$ cat src/rtl/ahb_apb_bridge_mc.sv
// AHB-Lite to APB3 bridge fanning out to NUM_SLAVES peripherals selected by an HADDR index field.
// Define AHB_APB_TIMEOUT_EN to abort APB accesses that stall longer than TIMEOUT_CYCLES.
module ahb_apb_bridge_mc #(
  parameter int ADDR_WIDTH     = 32,
  parameter int DATA_WIDTH     = 32,
  parameter int NUM_SLAVES     = 4,
  parameter int SLV_SEL_LSB    = 12,
  parameter int SLV_SEL_WIDTH  = 4,
  parameter int TIMEOUT_CYCLES = 256
) (
  input  logic                             HCLK,
  input  logic                             HRESET,
  input  logic                             HSEL,
  input  logic [ADDR_WIDTH-1:0]            HADDR,
  input  logic [1:0]                       HTRANS,
  input  logic                             HWRITE,
  input  logic [2:0]                       HSIZE,
  input  logic [DATA_WIDTH-1:0]            HWDATA,
  input  logic                             HREADY,
  output logic                             HREADYOUT,
  output logic [1:0]                       HRESP,
  output logic [DATA_WIDTH-1:0]            HRDATA,
  output logic [ADDR_WIDTH-1:0]            PADDR,
  output logic [NUM_SLAVES-1:0]            PSEL,
  output logic                             PENABLE,
  output logic                             PWRITE,
  output logic [DATA_WIDTH-1:0]            PWDATA,
  input  logic [NUM_SLAVES*DATA_WIDTH-1:0] PRDATA,
  input  logic [NUM_SLAVES-1:0]            PREADY,
  input  logic [NUM_SLAVES-1:0]            PSLVERR,
  output logic [2:0]                       BRIDGE_ERRORS
);

  typedef enum logic [2:0] {
    ST_IDLE,
    ST_SETUP,
    ST_ACCESS,
    ST_ERR_1,
    ST_ERR_2
  } state_t;

  localparam logic [SLV_SEL_WIDTH:0] NUM_SLV = (SLV_SEL_WIDTH+1)'(NUM_SLAVES);

  state_t                    state;
  state_t                    state_nxt;
  logic [ADDR_WIDTH-1:0]     addr_q;
  logic                      write_q;
  logic [SLV_SEL_WIDTH-1:0]  idx_q;
  logic [2:0]                err_q;
  logic [2:0]                err_nxt;

  logic                      addr_valid;
  logic                      idx_in_range;
  logic                      capture;
  logic [SLV_SEL_WIDTH-1:0]  haddr_idx;
  logic                      sel_pready;
  logic                      sel_pslverr;
  logic [DATA_WIDTH-1:0]     sel_prdata;
  logic                      apb_active;
  logic                      timeout_hit;
  logic                      unused_bits;

  // Transfer size and the SEQ/NONSEQ distinction do not affect APB behaviour.
  assign unused_bits  = ^{HSIZE, HTRANS[0]};

  assign addr_valid   = HSEL && HREADY && HTRANS[1];
  assign haddr_idx    = HADDR[SLV_SEL_LSB +: SLV_SEL_WIDTH];
  assign idx_in_range = ({1'b0, haddr_idx} < NUM_SLV);

  // A new address phase is only taken when the bridge is not stalling the bus.
  assign capture = addr_valid &&
                   ((state == ST_IDLE) || (state == ST_ERR_2) ||
                    ((state == ST_ACCESS) && sel_pready && !sel_pslverr));

  always_comb begin
    sel_pready  = 1'b0;
    sel_pslverr = 1'b0;
    sel_prdata  = '0;
    for (int i = 0; i < NUM_SLAVES; i++) begin
      if (idx_q == SLV_SEL_WIDTH'(i)) begin
        sel_pready  = PREADY[i];
        sel_pslverr = PSLVERR[i];
        sel_prdata  = PRDATA[i*DATA_WIDTH +: DATA_WIDTH];
      end
    end
  end

`ifdef AHB_APB_TIMEOUT_EN
  localparam int TCNT_W = $clog2(TIMEOUT_CYCLES + 1);

  logic [TCNT_W-1:0] tcnt;

  always_ff @(posedge HCLK) begin
    if (HRESET) begin
      tcnt <= '0;
    end else if (state == ST_SETUP) begin
      tcnt <= '0;
    end else if (state == ST_ACCESS) begin
      tcnt <= tcnt + 1'b1;
    end
  end

  // tcnt counts completed ACCESS cycles, so this fires in the last allowed one.
  assign timeout_hit = (state == ST_ACCESS) && !sel_pready &&
                       (tcnt == TCNT_W'(TIMEOUT_CYCLES - 1));
`else
  logic [31:0] unused_timeout;

  assign unused_timeout = TIMEOUT_CYCLES;
  assign timeout_hit    = 1'b0;
`endif

  always_ff @(posedge HCLK) begin
    if (HRESET) begin
      state <= ST_IDLE;
    end else begin
      state <= state_nxt;
    end
  end

  always_ff @(posedge HCLK) begin
    if (HRESET) begin
      addr_q  <= '0;
      write_q <= 1'b0;
      idx_q   <= '0;
      err_q   <= '0;
    end else begin
      err_q <= err_nxt;
      if (capture) begin
        addr_q  <= HADDR;
        write_q <= HWRITE;
        idx_q   <= haddr_idx;
      end
    end
  end

  // err_nxt bits are {timeout, slverr, decerr}; registered so each shows as a clean one-cycle pulse.
  always_comb begin
    state_nxt = state;
    err_nxt   = '0;
    case (state)
      ST_IDLE, ST_ERR_2: begin
        if (addr_valid) begin
          if (idx_in_range) begin
            state_nxt = ST_SETUP;
          end else begin
            state_nxt  = ST_ERR_1;
            err_nxt[0] = 1'b1;
          end
        end else begin
          state_nxt = ST_IDLE;
        end
      end
      ST_SETUP: begin
        state_nxt = ST_ACCESS;
      end
      ST_ACCESS: begin
        if (sel_pready) begin
          if (sel_pslverr) begin
            state_nxt  = ST_ERR_2;
            err_nxt[1] = 1'b1;
          end else if (addr_valid) begin
            if (idx_in_range) begin
              state_nxt = ST_SETUP;
            end else begin
              state_nxt  = ST_ERR_1;
              err_nxt[0] = 1'b1;
            end
          end else begin
            state_nxt = ST_IDLE;
          end
        end else if (timeout_hit) begin
          state_nxt  = ST_ERR_1;
          err_nxt[2] = 1'b1;
        end
      end
      ST_ERR_1: begin
        state_nxt = ST_ERR_2;
      end
      default: begin
        state_nxt = ST_IDLE;
      end
    endcase
  end

  always_comb begin
    HREADYOUT  = 1'b1;
    HRESP      = 2'b00;
    HRDATA     = '0;
    PENABLE    = 1'b0;
    apb_active = 1'b0;
    case (state)
      ST_SETUP: begin
        HREADYOUT  = 1'b0;
        apb_active = 1'b1;
      end
      ST_ACCESS: begin
        apb_active = 1'b1;
        PENABLE    = 1'b1;
        if (!sel_pready) begin
          HREADYOUT = 1'b0;
        end else if (sel_pslverr) begin
          HREADYOUT = 1'b0;
          HRESP     = 2'b01;
        end else if (!write_q) begin
          HRDATA = sel_prdata;
        end
      end
      ST_ERR_1: begin
        HREADYOUT = 1'b0;
        HRESP     = 2'b01;
      end
      ST_ERR_2: begin
        HRESP = 2'b01;
      end
      default: begin
      end
    endcase
  end

  always_comb begin
    PSEL = '0;
    for (int i = 0; i < NUM_SLAVES; i++) begin
      if (apb_active && (idx_q == SLV_SEL_WIDTH'(i))) begin
        PSEL[i] = 1'b1;
      end
    end
  end

  // HWDATA stays stable for the whole APB transfer because the bridge holds HREADYOUT low.
  assign PWDATA        = (|PSEL) ? HWDATA : '0;
  assign PADDR         = addr_q;
  assign PWRITE        = write_q;
  assign BRIDGE_ERRORS = err_q;

endmodule

$ cat config.mk
export PLATFORM = ihp-sg13g2
export DESIGN_NAME = ahb_apb_bridge_mc
export DESIGN_NICKNAME = d
export VERILOG_FILES = /design/src/rtl/ahb_apb_bridge_mc.sv
export SDC_FILE = /design/constraint.sdc
export NUM_CORES = 1
export LEC_CHECK = 0
export BUFFER_PORTS_ARGS = -buffer_cell sg13g2_buf_2
export CAP_MARGIN = 15
export CORE_MARGIN = 24
export CORE_UTILIZATION = 35
export DETAILED_ROUTE_END_ITERATION = 16
export GPL_ROUTABILITY_DRIVEN = 0
export PLACE_DENSITY = 0.74
export RECOVER_POWER = 100
export SLEW_MARGIN = 40
export SYNTH_ARGS = -nofsm -noshare
export SYNTH_HDL_FRONTEND = slang
export SYNTH_SLANG_ARGS = --single-unit
$ cat constraint.sdc
create_clock -name HCLK -period 2.45 [get_ports HCLK]
set_input_delay 0.6125 -clock HCLK [delete_from_list [all_inputs] [get_ports HCLK]]
set_output_delay 0.6125 -clock HCLK [all_outputs]
set_load 0.05 [all_outputs]
==> results of run 1 <==
-- layer usage --
layer   GRT usage [%]  vias up
Metal5          0.133        -
Metal4          0.201        4
Metal3           18.8      149
Metal2           23.9     1879
Metal1              -     2034
-- worst min path at each step --
stage	from	end	slack, ns	cells past startpoint
2_1_floorplan	state[0]	BRIDGE_ERRORS[0]	0.33	2
3_3_place_gp	state[0]	BRIDGE_ERRORS[0]	0.36	2
3_5_place_dp	state[0]	BRIDGE_ERRORS[0]	0.37	2
4_1_cts	state[0]	BRIDGE_ERRORS[0]	0.38	2
5_1_grt	state[0]	BRIDGE_ERRORS[0]	0.40	2
6_report	PADDR[19]	PADDR[19]	0.38	2
-- power groups by stage --
stage	combinational, uW	clock [uW]	sequential (uW)
after floorplan	231	0	915
after global placement	438	0	884
after detailed placement	449	0	885
after CTS	450	291	874
after global routing	473	320	875
final	443	279	875
-- critical path: cells and delay by family --
kind | cells | cell delay, ns
and+or+nand+nor | 3 | 0.38
buffers and inverters | 4 | 0.52
muxes | 1 | 0.13
AOI/OAI and AO/OA | 1 | 0.12
-- sequential cells by signal, summed over array words and instances (netlist names) --
signal	cells
PADDR	32
PWRITE	1
state	3
BRIDGE_ERRORS	2
-- metrics by stage --
stage / power (uW) / util (%) / hold WS, ns / setup slack, ns
detailed placement: 1330 / 56.5 / 0.371 / 0.0535
floorplan: 1150 / - / 0.333 / 0.212
global placement: 1320 / 56.5 / 0.360 / 0.117
finish: 1600 / 56.8 / 0.382 / 0.0742
global route: 1670 / 56.8 / 0.395 / 0.00725
CTS: 1620 / 57.5 / 0.383 / 0.0409
-- kinds of logic after synthesis --
group | Yosys count | synth area share, %
and+or+nand+nor | 137 | 23.5
AOI/OAI and AO/OA | 109 | 21.0
buffers and inverters | 45 | 7.68
DFF | 38 | 34.9
muxes | 37 | 12.7
other | 2 | 0.272
-- layout make-up --
cell class              instances  area (um^2)
clock inverters                 2         10.9
inverters                       6         32.7
fillers                       912         6450
repair buffers                362         3080
flip-flops and latches         38         1860
clock buffers                   9          131
multi-input cells             283         3070
tie cells                      40          290
-- synthesized netlist by cell type, drive strengths merged --
cell type,n,share of area [%]
dfrbpq,38,35
mux2,37,13
a22oi,64,13
nor4,1,0.20
nor3,4,0.82
and3,2,0.48
tiehi,1,0.14
buf,39,7.1
nand3,2,0.34
tielo,1,0.14
or2,1,0.17
nand3b,2,0.48
nor2,9,1.3
nand2,6,0.82
a21o,3,0.71
and4,1,0.27
and2,38,6.5
nor2b,66,11
o21ai,3,0.51
a221oi,1,0.27
nand4,3,0.61
nand2b,2,0.34
a21oi,38,6.5
inv,6,0.61
-- timing repair --
item,CTS,global route
gates resized for setup,0,7
setup endpoints to repair,0,38
setup buffers,0,0
endpoints found under the hold margin,0,0
==> impl_metrics.ini, run 1 <==
[detailed_routing]
dr.pass1.iters = 5
dr.max_layer_used = Metal5
via_per_inst = 5.49
wl_metal2_um = 10700
drt_iter0_drc = 271
num_vias = 4066
wl_metal3_um = 13200
wl_per_cell_um = 33.7
drc = 0
dr_wl_metal4_um = 1000
totalWireLength_um = 24900
detail-route-antenna-nets = 0

[sta]
drv_fanout = 0
rsz0062_at_grt = false
fin_tns_setup_ns = 0
final.setup_skew_ns = 0.00315
fin_crit_sh_pct = 97.0
hold_viol = 0
min_period_ns = 2.38
fmax_mhz = 421
worst_pin_slew_ns = 0.281
final_max_slew_viol_count = 0
finalSetupViolCount = 0
max_slew_margin_pct = 88.8

[floorplanning]
n_tap_cell = 0
start_util_pct = 35.8
dieArea_um2 = 29400
fp.dieW_um = 172
die_h_um = 172
io_pins = 318
fp-row-count = 32
core_area_um2 = 14900

[finish]
final_cell_mix = buf_2 (236), buf_1 (123), nor2b_1 (65)
final_cell_area_um2 = 8470
areaGrowthSynthToFinish_pct = 58.6
fin_nets = 950
fin_cells = 740
final_common_cell = buf_2
diodes = 0
drive_above_1_share_pct = 34.9

[yosys]
yosysUniqueCellTypes = 30
yosysSeqAreaShare_pct = 34.9
ys_warn_count = 1
syn_area_per_cell_um2 = 14.5
ys_seq_elements = 38
synth_area_um2 = 5340
synthCells = 368

[clock_tree]
clk_path_buf_depth = 2
cts-root-buf = buf_4
clkTransAtPathRegs_ns = 0.04
cts-hold-fix-buffers = 0
cts_buffers = 9
clock_sinks = 38
cts_tree = built
htreeDepth = 3
clkLatencyLatePin_ns = 0.22

[worst_setup_path]
setup.worst_path.end_class = output port
cp.required_ns = 1.84
arrival_ns = 1.76
crit_path_max_fanout = 8
worstReg2RegEnd = PADDR[28]
r2r_start = PADDR[12]
worst-setup-path-type = primary input to output port
reg2reg_depth = 8
max_stage_delay_ns = 0.16
cp-start-kind = primary input
crit_slowest_cell = buf_4
r2r_slack_ns = 0.72
path_cells = buf_2 > mux2_2 > and3_1 > nor2_1 > nand4_1 > buf_2 > buf_1 > a21oi_1 > buf_4
cpMostUsedCell = buf_2
worstSetupStartpoint = PSLVERR[3]
cp-endpoint = HRDATA[14]

[hold_path]
hold_path_class = flop to flop

[placement]
dpl.cell_count = 729
dp_hpwl_um = 22600
io_buffers = 311
place_area_um2 = 8440

[power]
p_sw_uw = 405
internal-power_uw = 1190
leakagePower_uw = 0.442
p_sw_share_pct = 25.3
combPwrFrac_pct = 27.7
vdd_drop_max_mv = 5.12
power.density_nw_per_um2 = 189
clock_power_share_pct = 17.5
p_seq_share_pct = 54.8

[grt]
grt_pass1_wl_um = 33400
track_usage_pct = 10.6
gr-total-overflow = 0
antenna_found_initial = 0
grt_pass1_vias = 3964
grt_max_degree = 9

[job]
maxCapViolations = 0

[outcome]
status = complete, no violations
No activity file was read; power rests on OpenSTA's default activity.
==> run 2: changes to the inputs <==
Settings changed: PLACE_DENSITY 0.74 to 0.8.
==> run 2 against run 1 <==
  * Die area unchanged
  * Non-clock buffer count up 2
  * Sequential power about the same
  * Sequential share of layout area down 0.054 points
  * Clock power down 3%
  * Highest routed layer unchanged
  * Maximum frequency up 0.58%
  * Clock-buffer cell count unchanged
  * Largest power group unchanged
  * Combinational power about the same
  * First-iteration DRC count up 31%
==> impl_metrics.ini, run 2 (synthesis results as in run 1) <==
[outcome]
status = complete, no violations

[grt]
grt_max_degree = 9
track_usage_pct = 10.6
grt_pass1_vias = 3903
antenna_found_initial = 0
gr-total-overflow = 0
grt_pass1_wl_um = 33300

[power]
clock_power_share_pct = 17.0
power_uw = 1590
p_sw_share_pct = 25.1
vdd_drop_max_mv = 3.07
p_sw_uw = 400
power.density_nw_per_um2 = 188
leakagePower_uw = 0.442
p_seq_share_pct = 54.9
internal-power_uw = 1190
combPwrFrac_pct = 28.0

[worst_setup_path]
cp.required_ns = 1.84
crit_path_max_fanout = 8
worst-setup-path-type = primary input to output port
reg2reg_depth = 8
arrival_ns = 1.75
r2r_start = PADDR[12]
worstReg2RegEnd = PADDR[17]
worstSetupStartpoint = PSLVERR[1]
cp-start-kind = primary input
cp-endpoint = HRDATA[29]
setup.worst_path.end_class = output port
r2r_slack_ns = 0.68

[finish]
largest_reg_flops = 32
final_cell_mix = buf_2 (237), buf_1 (125), nor2b_1 (66)
areaGrowthSynthToFinish_pct = 58.8
final_common_cell = buf_2
drive_above_1_share_pct = 34.8
diodes = 0
fin_util_pct = 56.9
fin_nets = 952

[clock_tree]
cts_buffers = 9
clkTransAtPathRegs_ns = 0.04
post_cts_resized = 0
cts_tree = built
clock_sinks = 38
clkLatencyLatePin_ns = 0.22
clk_path_buf_depth = 2
cts_setup_buffers = 0
cts-root-buf = buf_4
cts-hold-fix-buffers = 0
htreeDepth = 3

[floorplanning]
io_pins = 318
dieArea_um2 = 29400
start_util_pct = 35.8
fp.dieW_um = 172
core_area_um2 = 14900
die_h_um = 172
n_tap_cell = 0
fp-row-count = 32

[sta]
worst_pin_slew_ns = 0.291
rsz0062_at_grt = false
fin_crit_sh_pct = 96.4
hold_viol = 0
final_max_slew_viol_count = 0
final.setup_skew_ns = 0.00528
fmax_mhz = 423
drv_fanout = 0
max_slew_margin_pct = 88.4
finalSetupViolCount = 0
min_period_ns = 2.36
fin_tns_setup_ns = 0

[job]
maxCapViolations = 0

[placement]
dp_hpwl_um = 22700
io_buffers = 311

[detailed_routing]
detail-route-antenna-nets = 0
via_per_inst = 5.47
dr.pass1.iters = 4
totalWireLength_um = 25000
drt_iter0_drc = 355
wl_per_cell_um = 33.7
num_vias = 4057
drc = 0

[hold_path]
hold_path_class = flop to flop
## run 2: stage by stage
stage | worst slack [ns] | hold slack, ns | area (um^2) | std cells
after global routing | 0.00342 | 0.401 | 8480 | 742
after CTS | 0.0393 | 0.390 | 8590 | 742
after detailed placement | 0.0864 | 0.377 | 8450 | 731
after floorplan | 0.212 | 0.333 | 5620 | 406
after global placement | 0.102 | 0.372 | 8450 | 731
final | 0.0880 | 0.385 | 8480 | 742
## run 2: layout make-up
class	instances	area, um^2
multi-input cells	283	3070
repair buffers	364	3090
inverters	6	32.7
tie cells	40	290
fillers	921	6440
clock inverters	2	10.9
flip-flops and latches	38	1860
clock buffers	9	131
## run 2: worst min-delay path by stage
stage / startpoint / endpoint / cells past startpoint
finish: PADDR[4] / PADDR[4] / 2
global route: PADDR[4] / PADDR[4] / 2
CTS: state[0] / BRIDGE_ERRORS[0] / 2
detailed placement: PADDR[5] / PADDR[5] / 2
global placement: state[0] / BRIDGE_ERRORS[0] / 2
floorplan: state[0] / BRIDGE_ERRORS[0] / 2
## run 2: power groups by stage
stage	Sequential, uW	Combinational (uW)	Clock, uW
2_1_floorplan	915	231	0
3_3_place_gp	884	441	0
3_5_place_dp	885	453	0
4_1_cts	875	454	284
5_1_grt	876	476	310
6_report	875	446	271
## run 2: metal layers
| metal | vias to the layer above | global-route usage, % | wire [um] |
|---|---|---|---|
| Metal1 | 2042 | - | - |
| Metal2 | 1858 | 24.1 | 11100 |
| Metal3 | 149 | 18.4 | 12900 |
| Metal4 | 8 | 0.278 | 923 |
| Metal5 | - | 0.206 | 132 |
## run 2: critical path, stage by stage
cell	delay (ns)
buf_2	0.06
mux2_2	0.14
and3_1	0.10
nor2_1	0.12
nand4_1	0.13
buf_2	0.14
buf_1	0.13
a21oi_1	0.12
buf_2	0.18
==> run 3: changes to the inputs <==
Settings changed: RECOVER_POWER 100 to unset.
==> run 3 against run 2 <==
  * Clock skew fell by 0.00057 ns
  * Clock-buffer cell count did not move
  * Sequential cell count did not move
  * Sequential share of layout area fell by 0.38 points
  * Cell count did not move
  * Utilization rose by 1.0 points
  * Setup slack got worse by 0.0054 ns
  * Die area did not move
  * Final area rose by 1.8%
  * Combinational power rose by 3%
  * Worst hold slack improved by 0.00069 ns
  * Critical path type unchanged
  * Highest routed layer unchanged
==> impl_metrics.ini, run 3 (synthesis results as in run 1) <==
[outcome]
status = complete, no violations

[sta]
hold_viol = 0
max_slew_margin_pct = 88.9
drv_fanout = 0
final_max_slew_viol_count = 0
min_period_ns = 2.37
worst_pin_slew_ns = 0.279
fin_crit_sh_pct = 96.6
final.setup_skew_ns = 0.00471
fin_tns_setup_ns = 0
fmax_mhz = 422
finalSetupViolCount = 0
fin_hold_ws_ns = 0.386
rsz0062_at_grt = false

[worst_setup_path]
cp.required_ns = 1.84
crit_path_max_fanout = 8
arrival_ns = 1.75
r2r_slack_ns = 0.68
setup.worst_path.end_class = output port
worst-setup-path-type = primary input to output port
reg2reg_depth = 8
worstReg2RegEnd = PADDR[17]
r2r_start = PADDR[12]
cp-start-kind = primary input

[floorplanning]
die_h_um = 172
core_area_um2 = 14900
dieArea_um2 = 29400
io_pins = 318
fp.dieW_um = 172
start_util_pct = 35.8
n_tap_cell = 0
fp-row-count = 32

[detailed_routing]
dr.pass1.iters = 4
detail-route-antenna-nets = 0
dr_wl_metal4_um = 953
wl_metal3_um = 12900
drt_iter0_drc = 324
via_per_inst = 5.50
wl_per_cell_um = 33.8
wl_metal2_um = 11100
drc = 0
num_vias = 4083
totalWireLength_um = 25100

[hold_path]
hold_path_class = flop to flop
whs_path_depth = 2
hold_end = PADDR[4]
hold_start = PADDR[4]

[finish]
diodes = 0
fin_nets = 952
largest_reg_flops = 32
final_common_cell = buf_2
fin_util_pct = 57.9
fill_cells = 872
areaGrowthSynthToFinish_pct = 61.6
final_cell_mix = buf_2 (309), nor2b_1 (65), a22oi_1 (64)
drive_above_1_share_pct = 44.9

[grt]
grt_max_degree = 9
top_usage_layer = Metal2
grt_pass1_vias = 3903
grt.metal2_usage_pct = 24.1
track_usage_pct = 10.6
antenna_found_initial = 0
metal3_usage_pct = 18.4
grt_pass1_wl_um = 33300
gr-total-overflow = 0
gr-usage-metal4_pct = 0.278

[placement]
io_buffers = 311
dp_hpwl_um = 22700

[power]
combPwrFrac_pct = 28.6
clock_power_share_pct = 16.8
p_seq_share_pct = 54.6
p_sw_share_pct = 24.9
vdd_drop_max_mv = 1.69
internal-power_uw = 1200
power.density_nw_per_um2 = 186
p_sw_uw = 399
leakagePower_uw = 0.445
power_uw = 1600

[clock_tree]
clock_sinks = 38
cts_tree = built
clkTransAtPathRegs_ns = 0.04
cts_buffers = 9
clkLatencyLatePin_ns = 0.22
cts-root-buf = buf_4
htreeDepth = 3
cts_setup_buffers = 0
clk_path_buf_depth = 2

[job]
maxCapViolations = 0
-- run 3: layout make-up --
type | instances | area (um^2) | area share [%]
sequential | 38 | 1860 | 21.6
inverter | 6 | 32.7 | 0.378
clock buffer | 9 | 131 | 1.51
multi-input combinational | 283 | 3080 | 35.6
clock inverter | 2 | 10.9 | 0.126
timing repair buffer | 364 | 3230 | 37.4
tie | 40 | 290 | 3.36
-- run 3: repair_timing --
| action | 4_1_cts | 5_1_grt |
|---|---|---|
| endpoints found under the hold margin | 0 | 0 |
| resized for setup | 0 | 9 |
| endpoints found under the setup margin | 0 | 24 |
| hold buffers | 0 | 0 |
-- run 3: stage by stage --
| stage | instances | instance area [um^2] | setup slack [ns] |
|---|---|---|---|
| CTS | 742 | 8590 | 0.0393 |
| finish | 742 | 8630 | 0.0827 |
| global placement | 731 | 8450 | 0.102 |
| detailed placement | 731 | 8450 | 0.0864 |
| floorplan | 406 | 5620 | 0.212 |
| global route | 742 | 8630 | 0.00270 |
-- run 3: worst max-delay path: stages --
cell     delay, ns
buf_2         0.06
mux2_2        0.14
and3_1        0.10
nor2_1        0.12
nand4_1       0.14
buf_2         0.14
buf_1         0.14
a21oi_1       0.12
buf_2         0.18
-- run 3: power by group through the flow --
stage	logic (uW)	clock network, uW	registers [uW]
6_report	458	270	875
5_1_grt	489	310	876
4_1_cts	454	284	875
3_5_place_dp	453	0	885
3_3_place_gp	441	0	884
2_1_floorplan	231	0	915
-- run 3: worst max path at each step --
stage	startpoint	end	slack (ns)	cells after the start
2_1_floorplan	PSLVERR[1]	HRDATA[10]	0.21	7
4_1_cts	PADDR[14]	HRDATA[29]	0.04	7
6_report	PSLVERR[1]	HRDATA[29]	0.08	9
3_3_place_gp	PSLVERR[1]	HRDATA[30]	0.10	9
5_1_grt	PSLVERR[1]	HRDATA[26]	0.003	9
3_5_place_dp	PSLVERR[1]	HRDATA[8]	0.09	9
-- run 3: metal layers --
metal	vias to the layer above	share of wire (%)
Metal5	-	0.55
Metal2	1851	44
Metal3	178	51
Metal1	2044	-
Metal4	10	3.8
